`src/rtl/serial_readout_sequencer.sv`:
```
// Serial readout sequencer: walks the enabled channels of a latched mask,
// emitting per channel a header (start bit + channel index, MSB first)
// followed by BITS_PER_CH bits shifted out of that channel's serial source.
// Outside a frame the SPI register-readback stream is forwarded instead.
module serial_readout_sequencer #(
    parameter int NUM_CH      = 8,
    parameter int BITS_PER_CH = 50
) (
    input  logic                        sclk,
    input  logic                        rst,
    input  logic                        start,
    input  logic [NUM_CH-1:0]           ch_mask,
    input  logic [NUM_CH-1:0]           raw_serial_out,
    input  logic                        wr_serial_out,
    output logic [NUM_CH-1:0]           load_cnt_ser,
    output logic                        serial_out,
    output logic                        busy,
    output logic                        frame_done,
    output logic [$clog2(NUM_CH)-1:0]   cur_ch
);

    localparam int CH_W    = $clog2(NUM_CH);
    // Counter must hold the last index of the longer of the header and data phases.
    localparam int CNT_MAX = (BITS_PER_CH > 1 + CH_W) ? BITS_PER_CH : 1 + CH_W;
    localparam int CNT_W   = $clog2(CNT_MAX);

    localparam logic [CNT_W-1:0] HDR_LAST  = CNT_W'(CH_W);
    localparam logic [CNT_W-1:0] DATA_LAST = CNT_W'(BITS_PER_CH - 1);

    typedef enum logic [1:0] {
        IDLE = 2'd0,
        HDR  = 2'd1,
        DATA = 2'd2,
        DONE = 2'd3
    } state_t;

    state_t            state;
    state_t            state_n;
    logic [CNT_W-1:0]  cnt;
    logic [CNT_W-1:0]  cnt_n;
    logic [CH_W-1:0]   ch_n;
    logic [NUM_CH-1:0] mask_q;
    logic [NUM_CH-1:0] mask_n;

    logic [CH_W-1:0]   first_idx;
    logic [CH_W-1:0]   next_idx;
    logic              next_found;
    logic              hdr_bit;
    logic              ser_src;

    // Lowest enabled channel of the incoming mask, and next enabled channel above cur_ch
    always_comb begin
        first_idx  = '0;
        next_idx   = '0;
        next_found = 1'b0;
        for (int i = NUM_CH - 1; i >= 0; i--) begin
            if (ch_mask[i]) begin
                first_idx = CH_W'(i);
            end
            if (mask_q[i] && (i > int'(cur_ch))) begin
                next_idx   = CH_W'(i);
                next_found = 1'b1;
            end
        end
    end

    // Header bit for the current counter position: start bit, then cur_ch MSB first
    always_comb begin
        hdr_bit = 1'b1;
        for (int k = 0; k < CH_W; k++) begin
            if (int'(cnt) == CH_W - k) begin
                hdr_bit = cur_ch[k];
            end
        end
    end

    // Next-state and next-counter decisions for the sequencer
    always_comb begin
        state_n = state;
        cnt_n   = cnt;
        ch_n    = cur_ch;
        mask_n  = mask_q;
        case (state)
            IDLE: begin
                if (start) begin
                    cnt_n = '0;
                    if (|ch_mask) begin
                        mask_n  = ch_mask;
                        ch_n    = first_idx;
                        state_n = HDR;
                    end else begin
                        state_n = DONE;
                    end
                end
            end
            HDR: begin
                if (cnt == HDR_LAST) begin
                    cnt_n   = '0;
                    state_n = DATA;
                end else begin
                    cnt_n = cnt + CNT_W'(1);
                end
            end
            DATA: begin
                if (cnt == DATA_LAST) begin
                    cnt_n = '0;
                    if (next_found) begin
                        ch_n    = next_idx;
                        state_n = HDR;
                    end else begin
                        state_n = DONE;
                    end
                end else begin
                    cnt_n = cnt + CNT_W'(1);
                end
            end
            default: begin
                cnt_n   = '0;
                mask_n  = '0;
                state_n = IDLE;
            end
        endcase
    end

    // Sequencer state plus registered control outputs decoded from the next state
    always_ff @(posedge sclk or posedge rst) begin
        if (rst) begin
            state        <= IDLE;
            cnt          <= '0;
            cur_ch       <= '0;
            mask_q       <= '0;
            busy         <= 1'b0;
            frame_done   <= 1'b0;
            load_cnt_ser <= '0;
        end else begin
            state        <= state_n;
            cnt          <= cnt_n;
            cur_ch       <= ch_n;
            mask_q       <= mask_n;
            busy         <= (state_n != IDLE);
            frame_done   <= (state_n == DONE);
            load_cnt_ser <= (state_n == DATA) ? (NUM_CH'(1) << ch_n) : '0;
        end
    end

    // Source of the serial stream for the current state
    always_comb begin
        case (state)
            IDLE:    ser_src = wr_serial_out;
            HDR:     ser_src = hdr_bit;
            DATA:    ser_src = raw_serial_out[cur_ch];
            default: ser_src = 1'b0;
        endcase
    end

    // Serial output register: one sclk of latency from the selected source
    always_ff @(posedge sclk or posedge rst) begin
        if (rst) begin
            serial_out <= 1'b0;
        end else begin
            serial_out <= ser_src;
        end
    end

endmodule
```
`config.mk`:
```
export PLATFORM = asap7
export DESIGN_NAME = serial_readout_sequencer
export DESIGN_NICKNAME = d
export VERILOG_FILES = /design/src/rtl/serial_readout_sequencer.sv
export SDC_FILE = /design/constraint.sdc
export NUM_CORES = 1
export LEC_CHECK = 0
export ABC_AREA = 1
export BUFFER_PORTS_ARGS = -buffer_cell BUFx2_ASAP7_75t_R
export CAP_MARGIN = 30
export CORE_UTILIZATION = 39
export CORNER = BC
export DETAILED_ROUTE_END_ITERATION = 8
export HOLD_SLACK_MARGIN = 6.0
export PLACE_DENSITY = 0.72
export SLEW_MARGIN = 10
export SYNTH_ARGS = -nofsm -noshare
export SYNTH_HDL_FRONTEND = slang
export SYNTH_SLANG_ARGS = --single-unit
```
`constraint.sdc`:
```
# times in ps, capacitances in fF
create_clock -name sclk -period 520 [get_ports sclk]
set_clock_uncertainty 15 [all_clocks]
set_input_delay 104 -clock sclk [delete_from_list [all_inputs] [get_ports sclk]]
set_output_delay 104 -clock sclk [all_outputs]
set_load 0.5 [all_outputs]
```
==> flow_metrics.py, run 1 <==
metrics = {
    "floorplan": {
        "core_area_um2": 77.0,
        "die_y_um": 10.9,
        "start_util_pct": 40.5,
        "die_area_um2": 120,
        "pin_count": 34,
        "die_w_um": 10.9,
        "rows": 32,
    },
    "timing": {
        "rsz0062_at_grt": "no",
        "hold_viol_final": 0,
        "tightest_slew_ps": 178,
        "relSlewSlack_pct": 44.5,
        "finalSetupViolations": 0,
        "fin_setup_tns_ps": 0,
        "finalMaxSlewViolations": 0,
        "min_period_over_period_pct": 54.9,
        "fin_crit_ps": 286,
        "max_freq_mhz": 3500,
    },
    "detailed_routing": {
        "wl_m4_um": 45,
        "m2_length_um": 208,
        "routed.top_layer": "M5",
        "viasPerCell": 5.74,
        "wire_per_inst_um": 1.42,
        "wl_m3_um": 265,
        "wl_um": 538,
        "drt_iter0_markers": 56,
        "num_vias": 2182,
        "drtAntennaViolNets": 0,
        "drtPass1Iterations": 3,
        "drc_errors": 0,
    },
    "final_layout": {
        "nNetsFinal": 336,
        "n_antenna_cell": 0,
        "fin_util_pct": 47.8,
        "fill_cells": 441,
        "drive_gt1_share_pct": 21.2,
        "final_area_um2": 36.8,
        "syn_to_final_growth_pct": 17.8,
    },
    "placed_design": {
        "place_area_um2": 36.2,
        "place_congestion": 0.520,
        "place_hpwl_um": 449,
        "io_buffers": 33,
    },
    "global_route": {
        "grt_overflow": 0,
        "grt_max_degree": 30,
        "grt_pass1_wl_um": 922,
        "grt_usage_pct": 5.84,
        "first_global_vias": 2096,
    },
    "worst_setup_path": {
        "crit_type": "reg2out",
        "crit_path_start_kind": "flop",
        "worst_ep_arrival_time_ps": 167,
        "critPathRequiredTime_ps": 401,
        "end_kind": "primary output",
        "startpoint": "cur_ch[2]$_DFF_PP0_",
        "timing.rr.start": "cur_ch[2]$_DFF_PP0_",
        "crit_fanout": 10,
    },
    "clock_network": {
        "clk_latency_ps": 36,
        "cts_tree": "built",
        "numCtsBuffers": 5,
        "post-cts-setup-buffers": 0,
        "clk_pin_slew_ps": 20,
        "cts-root-buf": "BUFx2",
        "cts_num_sinks": 29,
        "h-tree-depth": 2,
        "clk_path_buf_depth": 2,
        "hold_buffers": 0,
        "cts_resized": 0,
    },
    "worst_hold_path": {
        "hold_class": "reg2reg",
        "hp-start": "mask_q[6]$_DFFE_PP0P_",
    },
    "power": {
        "leakage_uw": 0.0174,
        "powerDensity_nw_per_um2": 13300,
        "worst_ir_drop_vdd_v": 0.00395,
    },
    "synth": {
        "syn_inst": 251,
        "synth_seq_cells": 29,
        "netlist_area_um2": 31.2,
        "syn_area_per_cell_um2": 0.124,
        "synth-seq-area-share_pct": 35.2,
        "yosys_warnings": 1,
        "ys_types": 27,
    },
    "run_status": {
        "status": "complete, no violations",
    },
    "job": {
        "cap_violations": 0,
    },
}
==> cell usage in the layout (no fill, tap or decap) <==
cell type and count:
NAND3x2 1, BUFx2 39, NAND3x1 4, NOR3x1 6, OR2x2 1, INVx2 3
AND2x2 5, AOI22x1 1, INVx11 1, BUFx8 1, OA21x2 8, OAI21x1 20
NOR2x2 4, INVx1 48, AND3x1 14, TIEHIx1 29, DFFASRHQNx1 29, AOI21x1 15
NAND2x1 34, AND2x4 1, OR4x1 2, NOR2x1 30, AO221x1 1, AO21x1 15
NAND2x2 2, INVx3 1, AO32x1 1
==> routing by layer <==
metal,track usage (%),vias to the layer above
M1,-,889
M2,12.8,1179
M3,11.9,93
M4,1.69,21
M5,2.07,0
M6,0,0
M7,0,-
==> cell families (layout without fill, tap and decap cells) <==
family / count (synthesis) / count (layout) / share of synthesized area (%)
compound gates: 61 / 61 / 21.2
buf+inv: 56 / 93 / 9.90
simple gates: 104 / 104 / 33.5
other cells: 1 / 29 / 0.140
flops: 29 / 29 / 35.2
==> cell type report <==
cell class | count | area, um2 | share of cell area, %
clock buffer | 7 | 0.612 | 1.67
inverter | 53 | 2.54 | 6.90
multi-input combinational | 165 | 17.1 | 46.5
sequential | 29 | 11.0 | 29.9
tap | 64 | 1.87 | 5.08
tie | 29 | 1.27 | 3.45
timing repair buffer | 33 | 2.41 | 6.54
==> stage by stage <==
step | setup WS [ps] | hold slack [ps] | std cells | total power [uW]
2_1_floorplan | 256 | 33.2 | 279 | 409
3_3_place_gp | 232 | 35.5 | 373 | 438
3_5_place_dp | 228 | 36.2 | 373 | 441
4_1_cts | 232 | 36.5 | 380 | 491
5_1_grt | 227 | 38.6 | 380 | 510
6_report | 234 | 35.8 | 380 | 489
==> power by group <==
part	internal [uW]	leakage (uW)	switching (uW)
clock	23.9	0.000413	27.2
combinational	119	0.0139	181
sequential	98.8	0.00306	39.1
==> Yosys cell counts, drive strengths merged <==
cell type / n / area [um2]
AND3: 14 / 1.22
OAI21: 20 / 2.33
INV: 53 / 2.54
AO21: 15 / 1.31
OR4: 2 / 0.204
TIEHI: 1 / 0.0437
AO221: 1 / 0.146
DFFASRHQN: 29 / 11.0
NAND3: 5 / 0.933
AND2: 6 / 0.583
NAND2: 36 / 3.27
AO32: 1 / 0.117
BUF: 3 / 0.554
AOI22: 1 / 0.146
OR2: 1 / 0.0875
NOR2: 34 / 3.21
NOR3: 6 / 0.962
OA21: 8 / 0.816
AOI21: 15 / 1.75
==> final timing paths <==
path	cells after the start	slack, ps	end
worst max-delay path	2	234	cur_ch[2]
worst min-delay path	2	36	mask_q[6]$_DFFE_PP0P_
worst max register to register	9	241	load_cnt_ser[6]$_DFF_PP0_
worst min register to register	2	36	mask_q[6]$_DFFE_PP0P_
max in group asynchronous	2	367	mask_q[5]$_DFFE_PP0P_
min in group asynchronous	2	96	frame_done$_DFF_PP0_
==> state kept, by name, summed over array words and instances, names as in the netlist <==
name and flops:
state 2, load_cnt_ser 8, busy 1, cnt 6
mask_q 7, cur_ch 3, frame_done 1, serial_out 1
==> critical path, stage by stage (launching register included) <==
cell and delay (ps):
DFFASRHQNx1 89, INVx11 21, BUFx2 18
(Power assumes the default switching activity.)
==> run 2, diff against run 1 <==
Settings changed: ABC_AREA 1 to 0, PLACE_DENSITY 0.72 to 0.74.
Clock period 520 ps to 260 ps, I/O delays scaled along.
==> flow_metrics.py, run 2 <==
metrics = {
    "placed_design": {
        "place_congestion": 0.526,
        "place_hpwl_um": 420,
        "io_buffers": 33,
        "dpl.cell_count": 342,
    },
    "synth": {
        "netlist_area_um2": 27.7,
        "syn_inst": 217,
        "synthTopCellsByCount": "INVx1, DFFASRHQNx1, AO21x1, OA21x2, AND2x2",
        "synth_top_cell_area_share_pct": 39.6,
        "ys_types": 31,
        "synth_seq_cells": 29,
        "syn_area_per_cell_um2": 0.128,
        "synthArstFlopShare_pct": 100,
        "synth-seq-area-share_pct": 39.6,
        "synthTopCellsByArea": "DFFASRHQNx1, AO21x1, INVx1, OA21x2, OA211x2",
        "synth_ff_type": "DFFASRHQNx1",
        "yosys_warnings": 1,
        "synth_most_common_cell": "INVx1",
        "yosys.area.top_type": "DFFASRHQNx1",
    },
    "power": {
        "p_switching_uw": 73.9,
        "p_int_uw": 198,
        "combPwrFrac_pct": 8.8,
        "power_frac_clock_pct": 52.0,
        "sw_frac_of_total_pct": 27.2,
        "powerDensity_nw_per_um2": 7910,
        "worst_ir_drop_vdd_v": 0.00214,
        "power_frac_seq_pct": 39.1,
        "leakage_uw": 0.0209,
    },
    "final_layout": {
        "largest_register_ffs": 8,
        "top_regs": "load_cnt_ser: 8 flops, mask_q: 7 flops, cnt: 6 flops",
        "instances_no_fill": 350,
        "n_antenna_cell": 0,
        "regArea_um2": 11.0,
        "syn_to_final_growth_pct": 23.9,
        "nNetsFinal": 309,
        "final_common_cell": "BUFx2",
        "fill_cells": 392,
        "layout_common_cells": "BUFx2, INVx1, DFFASRHQNx1, TIEHIx1, AO21x1",
        "drive_gt1_share_pct": 36.9,
        "regMostFlops": "load_cnt_ser",
        "multi_input_area_um2": 14.3,
    },
    "worst_setup_path": {
        "cp_num_cells": 7,
        "crit_type": "reg2reg",
        "crit_fanout": 11,
        "cpPeakStageDelay_ps": 73,
        "end_kind": "flop",
        "reg2reg_slack_ps": 14,
        "critPathRequiredTime_ps": 268,
        "cp_top_family": "flip-flops",
        "r2r_end": "load_cnt_ser[6]$_DFF_PP0_",
        "worst_ep_arrival_time_ps": 254,
        "crit_path_start_kind": "flop",
        "critical-path-slowest-cell": "DFFASRHQNx1",
        "r2r_cells": 7,
        "timing.rr.start": "cur_ch[2]$_DFF_PP0_",
        "critPathBufInv": 2,
        "path_cells": "INVx2, OR4x1, AND3x1, OA21x2, AOI221x1, INVx3, AND4x2",
    },
    "detailed_routing": {
        "wl_um": 536,
        "drtAntennaViolNets": 0,
        "drc_errors": 0,
        "viasPerCell": 6.14,
        "drt_iter0_markers": 58,
        "wire_per_inst_um": 1.53,
        "num_vias": 2150,
        "drtPass1Iterations": 2,
    },
    "floorplan": {
        "start_util_pct": 40.9,
        "die_w_um": 10.4,
        "die_y_um": 10.4,
        "rows": 30,
        "die_area_um2": 109,
        "pin_count": 34,
        "core_area_um2": 67.8,
    },
    "timing": {
        "max_freq_mhz": 4060,
        "rsz0062_at_grt": "no",
        "tightest_slew_ps": 76.3,
        "fin_setup_tns_ps": 0,
        "finalSetupViolations": 0,
        "hold_viol_final": 0,
        "min_period_over_period_pct": 94.7,
        "finalMaxSlewViolations": 0,
        "fin_crit_ps": 246,
        "relSlewSlack_pct": 76.2,
    },
    "run_status": {
        "status": "complete, no violations",
    },
    "clock_network": {
        "cts_resized": 0,
        "numCtsBuffers": 5,
        "hold_buffers": 0,
        "clk_path_buf_depth": 2,
        "h-tree-depth": 2,
        "cts_tree": "built",
        "cts_num_sinks": 29,
        "post-cts-setup-buffers": 0,
        "cts-root-buf": "BUFx2",
        "clk_pin_slew_ps": 20,
        "clk_latency_ps": 36,
    },
    "worst_hold_path": {
        "hold_class": "in2async",
    },
    "global_route": {
        "first_global_vias": 1984,
        "grt_overflow": 0,
        "grt_max_degree": 30,
        "grt_pass1_wl_um": 914,
        "grt_usage_pct": 6.40,
    },
    "job": {
        "cap_violations": 0,
    },
}
run 2: cell types whose count changed after synthesis, moves of 8 or more:
cell     before  now
NOR2x1       30    7
NAND2x1      34   12
OAI21x1      20    5
AOI21x1      15    2
INVx1        48   35
AO21x1       15   25
OA211x2       0   10
AND2x2        5   13
OR3x1         0    8
run 2: how the worst max path moves through the flow:
| stage | startpoint | end |
|---|---|---|
| after floorplan | cnt[0]$_DFFE_PP0P_ | load_cnt_ser[2]$_DFF_PP0_ |
| after global placement | ch_mask[0] | load_cnt_ser[6]$_DFF_PP0_ |
| after detailed placement | ch_mask[0] | load_cnt_ser[6]$_DFF_PP0_ |
| after CTS | cur_ch[2]$_DFF_PP0_ | load_cnt_ser[6]$_DFF_PP0_ |
| after global routing | cur_ch[2]$_DFF_PP0_ | load_cnt_ser[6]$_DFF_PP0_ |
| final | cur_ch[2]$_DFF_PP0_ | load_cnt_ser[6]$_DFF_PP0_ |
run 2: power groups by stage:
stage,Combinational [uW],Clock [uW],Sequential (uW)
global route,25.6,148,106
finish,24.0,141,106
detailed placement,24.0,0,110
global placement,23.8,0,110
floorplan,12.8,0,110
CTS,24.1,143,106
run 2: cells by family after synthesis:
logic type,share of synthesized area (%)
and+or+nand+nor,24.6
buffers and inverters,8.73
AOI/OAI and AO/OA,25.1
other,0.158
xor gates and xnor gates,1.74
DFF,39.6
run 2: routing by layer:
layer  track usage, %  routed length (um)  up-vias
M6                  0                   0        0
M4               2.25                  49       14
M3               11.8                 243      114
M1                  -                   -      854
M7                  0                   0        -
M2               15.4                 229     1168
M5               2.00                  13        0
run 2: cell type report:
type	instances	area share, %
sequential	29	32.0
timing repair buffer	45	10.1
tie	29	3.69
clock buffer	8	2.63
inverter	38	5.01
multi-input combinational	141	41.5
tap	60	5.09
run 2: tightest hold or removal path, stage by stage:
cell and delay, ps:
BUFx2 10, INVx1 5, BUFx3 30
run 2: stage by stage:
stage | util [%] | hold WS [ps] | total power (uW) | instance area (um2) | setup slack, ps
after floorplan | - | 34.1 | 123 | 29.0 | 26.6
after global placement | 49.4 | 35.4 | 133 | 33.5 | 11.8
after global routing | 50.7 | 21.5 | 280 | 34.4 | 7.69
after detailed placement | 49.4 | 36.3 | 134 | 33.5 | 9.07
final | 50.7 | 21.8 | 272 | 34.4 | 13.7
after CTS | 50.7 | 22.2 | 273 | 34.4 | 16.5
==> run 3, diff against run 2 <==
Settings changed: ABC_AREA 0 to 1, SLEW_MARGIN 10 to not set.
==> flow_metrics.py, run 3 (synthesis gave the netlist of run 1 again) <==
metrics = {
    "run_status": {
        "status": "complete, no violations",
    },
    "worst_setup_path": {
        "critical-path-slowest-cell": "DFFASRHQNx1",
        "reg2reg_slack_ps": 16,
        "crit_type": "reg2reg",
        "r2r_end": "load_cnt_ser[4]$_DFF_PP0_",
        "path_cells": "BUFx3, INVx3, NOR2x1, NAND2x1, AOI21x1, NOR2x1, AOI21x1, AOI21x1, BUFx3, NAND2x2, NOR2x1",
        "end_kind": "flop",
        "timing.rr.start": "cur_ch[0]$_DFF_PP0_",
        "cp_top_family": "flip-flops",
        "r2r_cells": 11,
        "cpPeakStageDelay_ps": 64,
        "worst_ep_arrival_time_ps": 251,
        "critPathRequiredTime_ps": 267,
        "crit_fanout": 7,
        "crit_path_start_kind": "flop",
        "critPathBufInv": 3,
    },
    "final_layout": {
        "drive_gt1_share_pct": 23.4,
        "largest_register_ffs": 8,
        "n_antenna_cell": 0,
        "final_area_um2": 37.6,
        "final_common_cell": "INVx1",
        "regMostFlops": "load_cnt_ser",
        "top_regs": "load_cnt_ser: 8 flops, mask_q: 7 flops, cnt: 6 flops",
        "layout_common_cells": "INVx1, BUFx2, NAND2x1",
        "nNetsFinal": 344,
        "syn_to_final_growth_pct": 20.3,
    },
    "floorplan": {
        "pin_count": 34,
        "core_area_um2": 77.0,
        "die_y_um": 10.9,
        "die_area_um2": 120,
        "rows": 32,
        "die_w_um": 10.9,
        "start_util_pct": 40.5,
    },
    "clock_network": {
        "cts_tree": "built",
        "clk_path_buf_depth": 2,
        "numCtsBuffers": 5,
        "clk_latency_ps": 36,
        "cts-root-buf": "BUFx2",
        "clk_pin_slew_ps": 19,
        "h-tree-depth": 2,
        "cts_num_sinks": 29,
        "post-cts-setup-buffers": 0,
        "cts_resized": 0,
        "hold_buffers": 0,
    },
    "detailed_routing": {
        "m2_length_um": 220,
        "wire_per_inst_um": 1.40,
        "drtPass1Iterations": 3,
        "wl_m3_um": 258,
        "wl_m4_um": 45,
        "drt_iter0_markers": 51,
        "drtAntennaViolNets": 0,
        "wl_um": 545,
        "viasPerCell": 5.66,
        "num_vias": 2203,
        "drc_errors": 0,
        "routed.top_layer": "M5",
    },
    "placed_design": {
        "io_buffers": 33,
        "place_hpwl_um": 466,
        "place_congestion": 0.516,
        "pre_cts_ws_ps": 16.5,
        "place_area_um2": 37.0,
    },
    "global_route": {
        "grt_max_degree": 17,
        "grt_overflow": 0,
        "grt_pass1_wl_um": 934,
        "first_global_vias": 2174,
        "grt_usage_pct": 5.98,
    },
    "timing": {
        "tightest_slew_ps": 95.3,
        "fin_crit_ps": 244,
        "rsz0062_at_grt": "no",
        "hold_viol_final": 0,
        "fin_setup_tns_ps": 0,
        "worst_slack_ps": 15.9,
        "min_period_over_period_pct": 93.9,
        "max_freq_mhz": 4100,
        "relSlewSlack_pct": 70.2,
        "finalSetupViolations": 0,
        "finalMaxSlewViolations": 0,
    },
    "power": {
        "worst_ir_drop_vdd_v": 0.00532,
        "leakage_uw": 0.0183,
        "powerDensity_nw_per_um2": 26500,
    },
    "worst_hold_path": {
        "hold_class": "in2async",
    },
    "job": {
        "cap_violations": 0,
    },
}
[run 3: cell count changes in the layout (fill, tap and decap cells not counted), moves of 5 or more]
cell,before,now
AND2x2,13,5
NOR3x1,1,6
NOR2x1,7,30
INVx1,35,48
OR3x1,8,0
OAI21x1,5,20
AOI21x1,2,15
BUFx3,12,6
AO21x1,25,15
AND4x2,5,0
OA211x2,10,0
OA21x2,15,8
NAND2x1,12,34
[run 3: layout make-up]
class,instances,area (um2)
inverter,53,2.54
tie,29,1.27
timing repair buffer,41,3.22
fill,419,39.4
clock buffer,8,0.583
sequential,29,11.0
tap,64,1.87
multi-input combinational,165,17.1
[run 3: worst max-delay path by stage]
| stage | end | slack (ps) | start | cells past startpoint |
|---|---|---|---|---|
| 5_1_grt | load_cnt_ser[2]$_DFF_PP0_ | 9 | cnt[3]$_DFFE_PP0P_ | 11 |
| 2_1_floorplan | load_cnt_ser[0]$_DFF_PP0_ | 29 | cnt[1]$_DFFE_PP0P_ | 10 |
| 6_report | load_cnt_ser[4]$_DFF_PP0_ | 16 | cur_ch[0]$_DFF_PP0_ | 11 |
| 3_5_place_dp | load_cnt_ser[6]$_DFF_PP0_ | 16 | ch_mask[7] | 10 |
| 4_1_cts | load_cnt_ser[4]$_DFF_PP0_ | 17 | cur_ch[0]$_DFF_PP0_ | 11 |
| 3_3_place_gp | load_cnt_ser[6]$_DFF_PP0_ | 20 | ch_mask[7] | 10 |
[run 3: stage by stage]
step,hold slack [ps],total power (uW),cells,utilization (%)
2_1_floorplan,33.2,818,279,-
3_3_place_gp,35.8,900,381,48.0
3_5_place_dp,35.8,906,381,48.0
4_1_cts,20.5,998,389,48.8
5_1_grt,21.1,1040,389,48.8
6_report,19.6,994,389,48.8
[run 3: per-layer routing]
| layer | up-vias | GRT usage, % |
|---|---|---|
| M7 | - | 0 |
| M6 | 0 | 0 |
| M5 | 0 | 2.21 |
| M4 | 23 | 1.73 |
| M3 | 108 | 11.5 |
| M2 | 1166 | 13.8 |
| M1 | 906 | - |
[run 3: where the power goes]
| part | internal [uW] | leakage, uW | switching [uW] |
|---|---|---|---|
| clock network | 40.4 | 0.000348 | 53.8 |
| registers | 197 | 0.00306 | 41.9 |
| logic | 256 | 0.0149 | 404 |
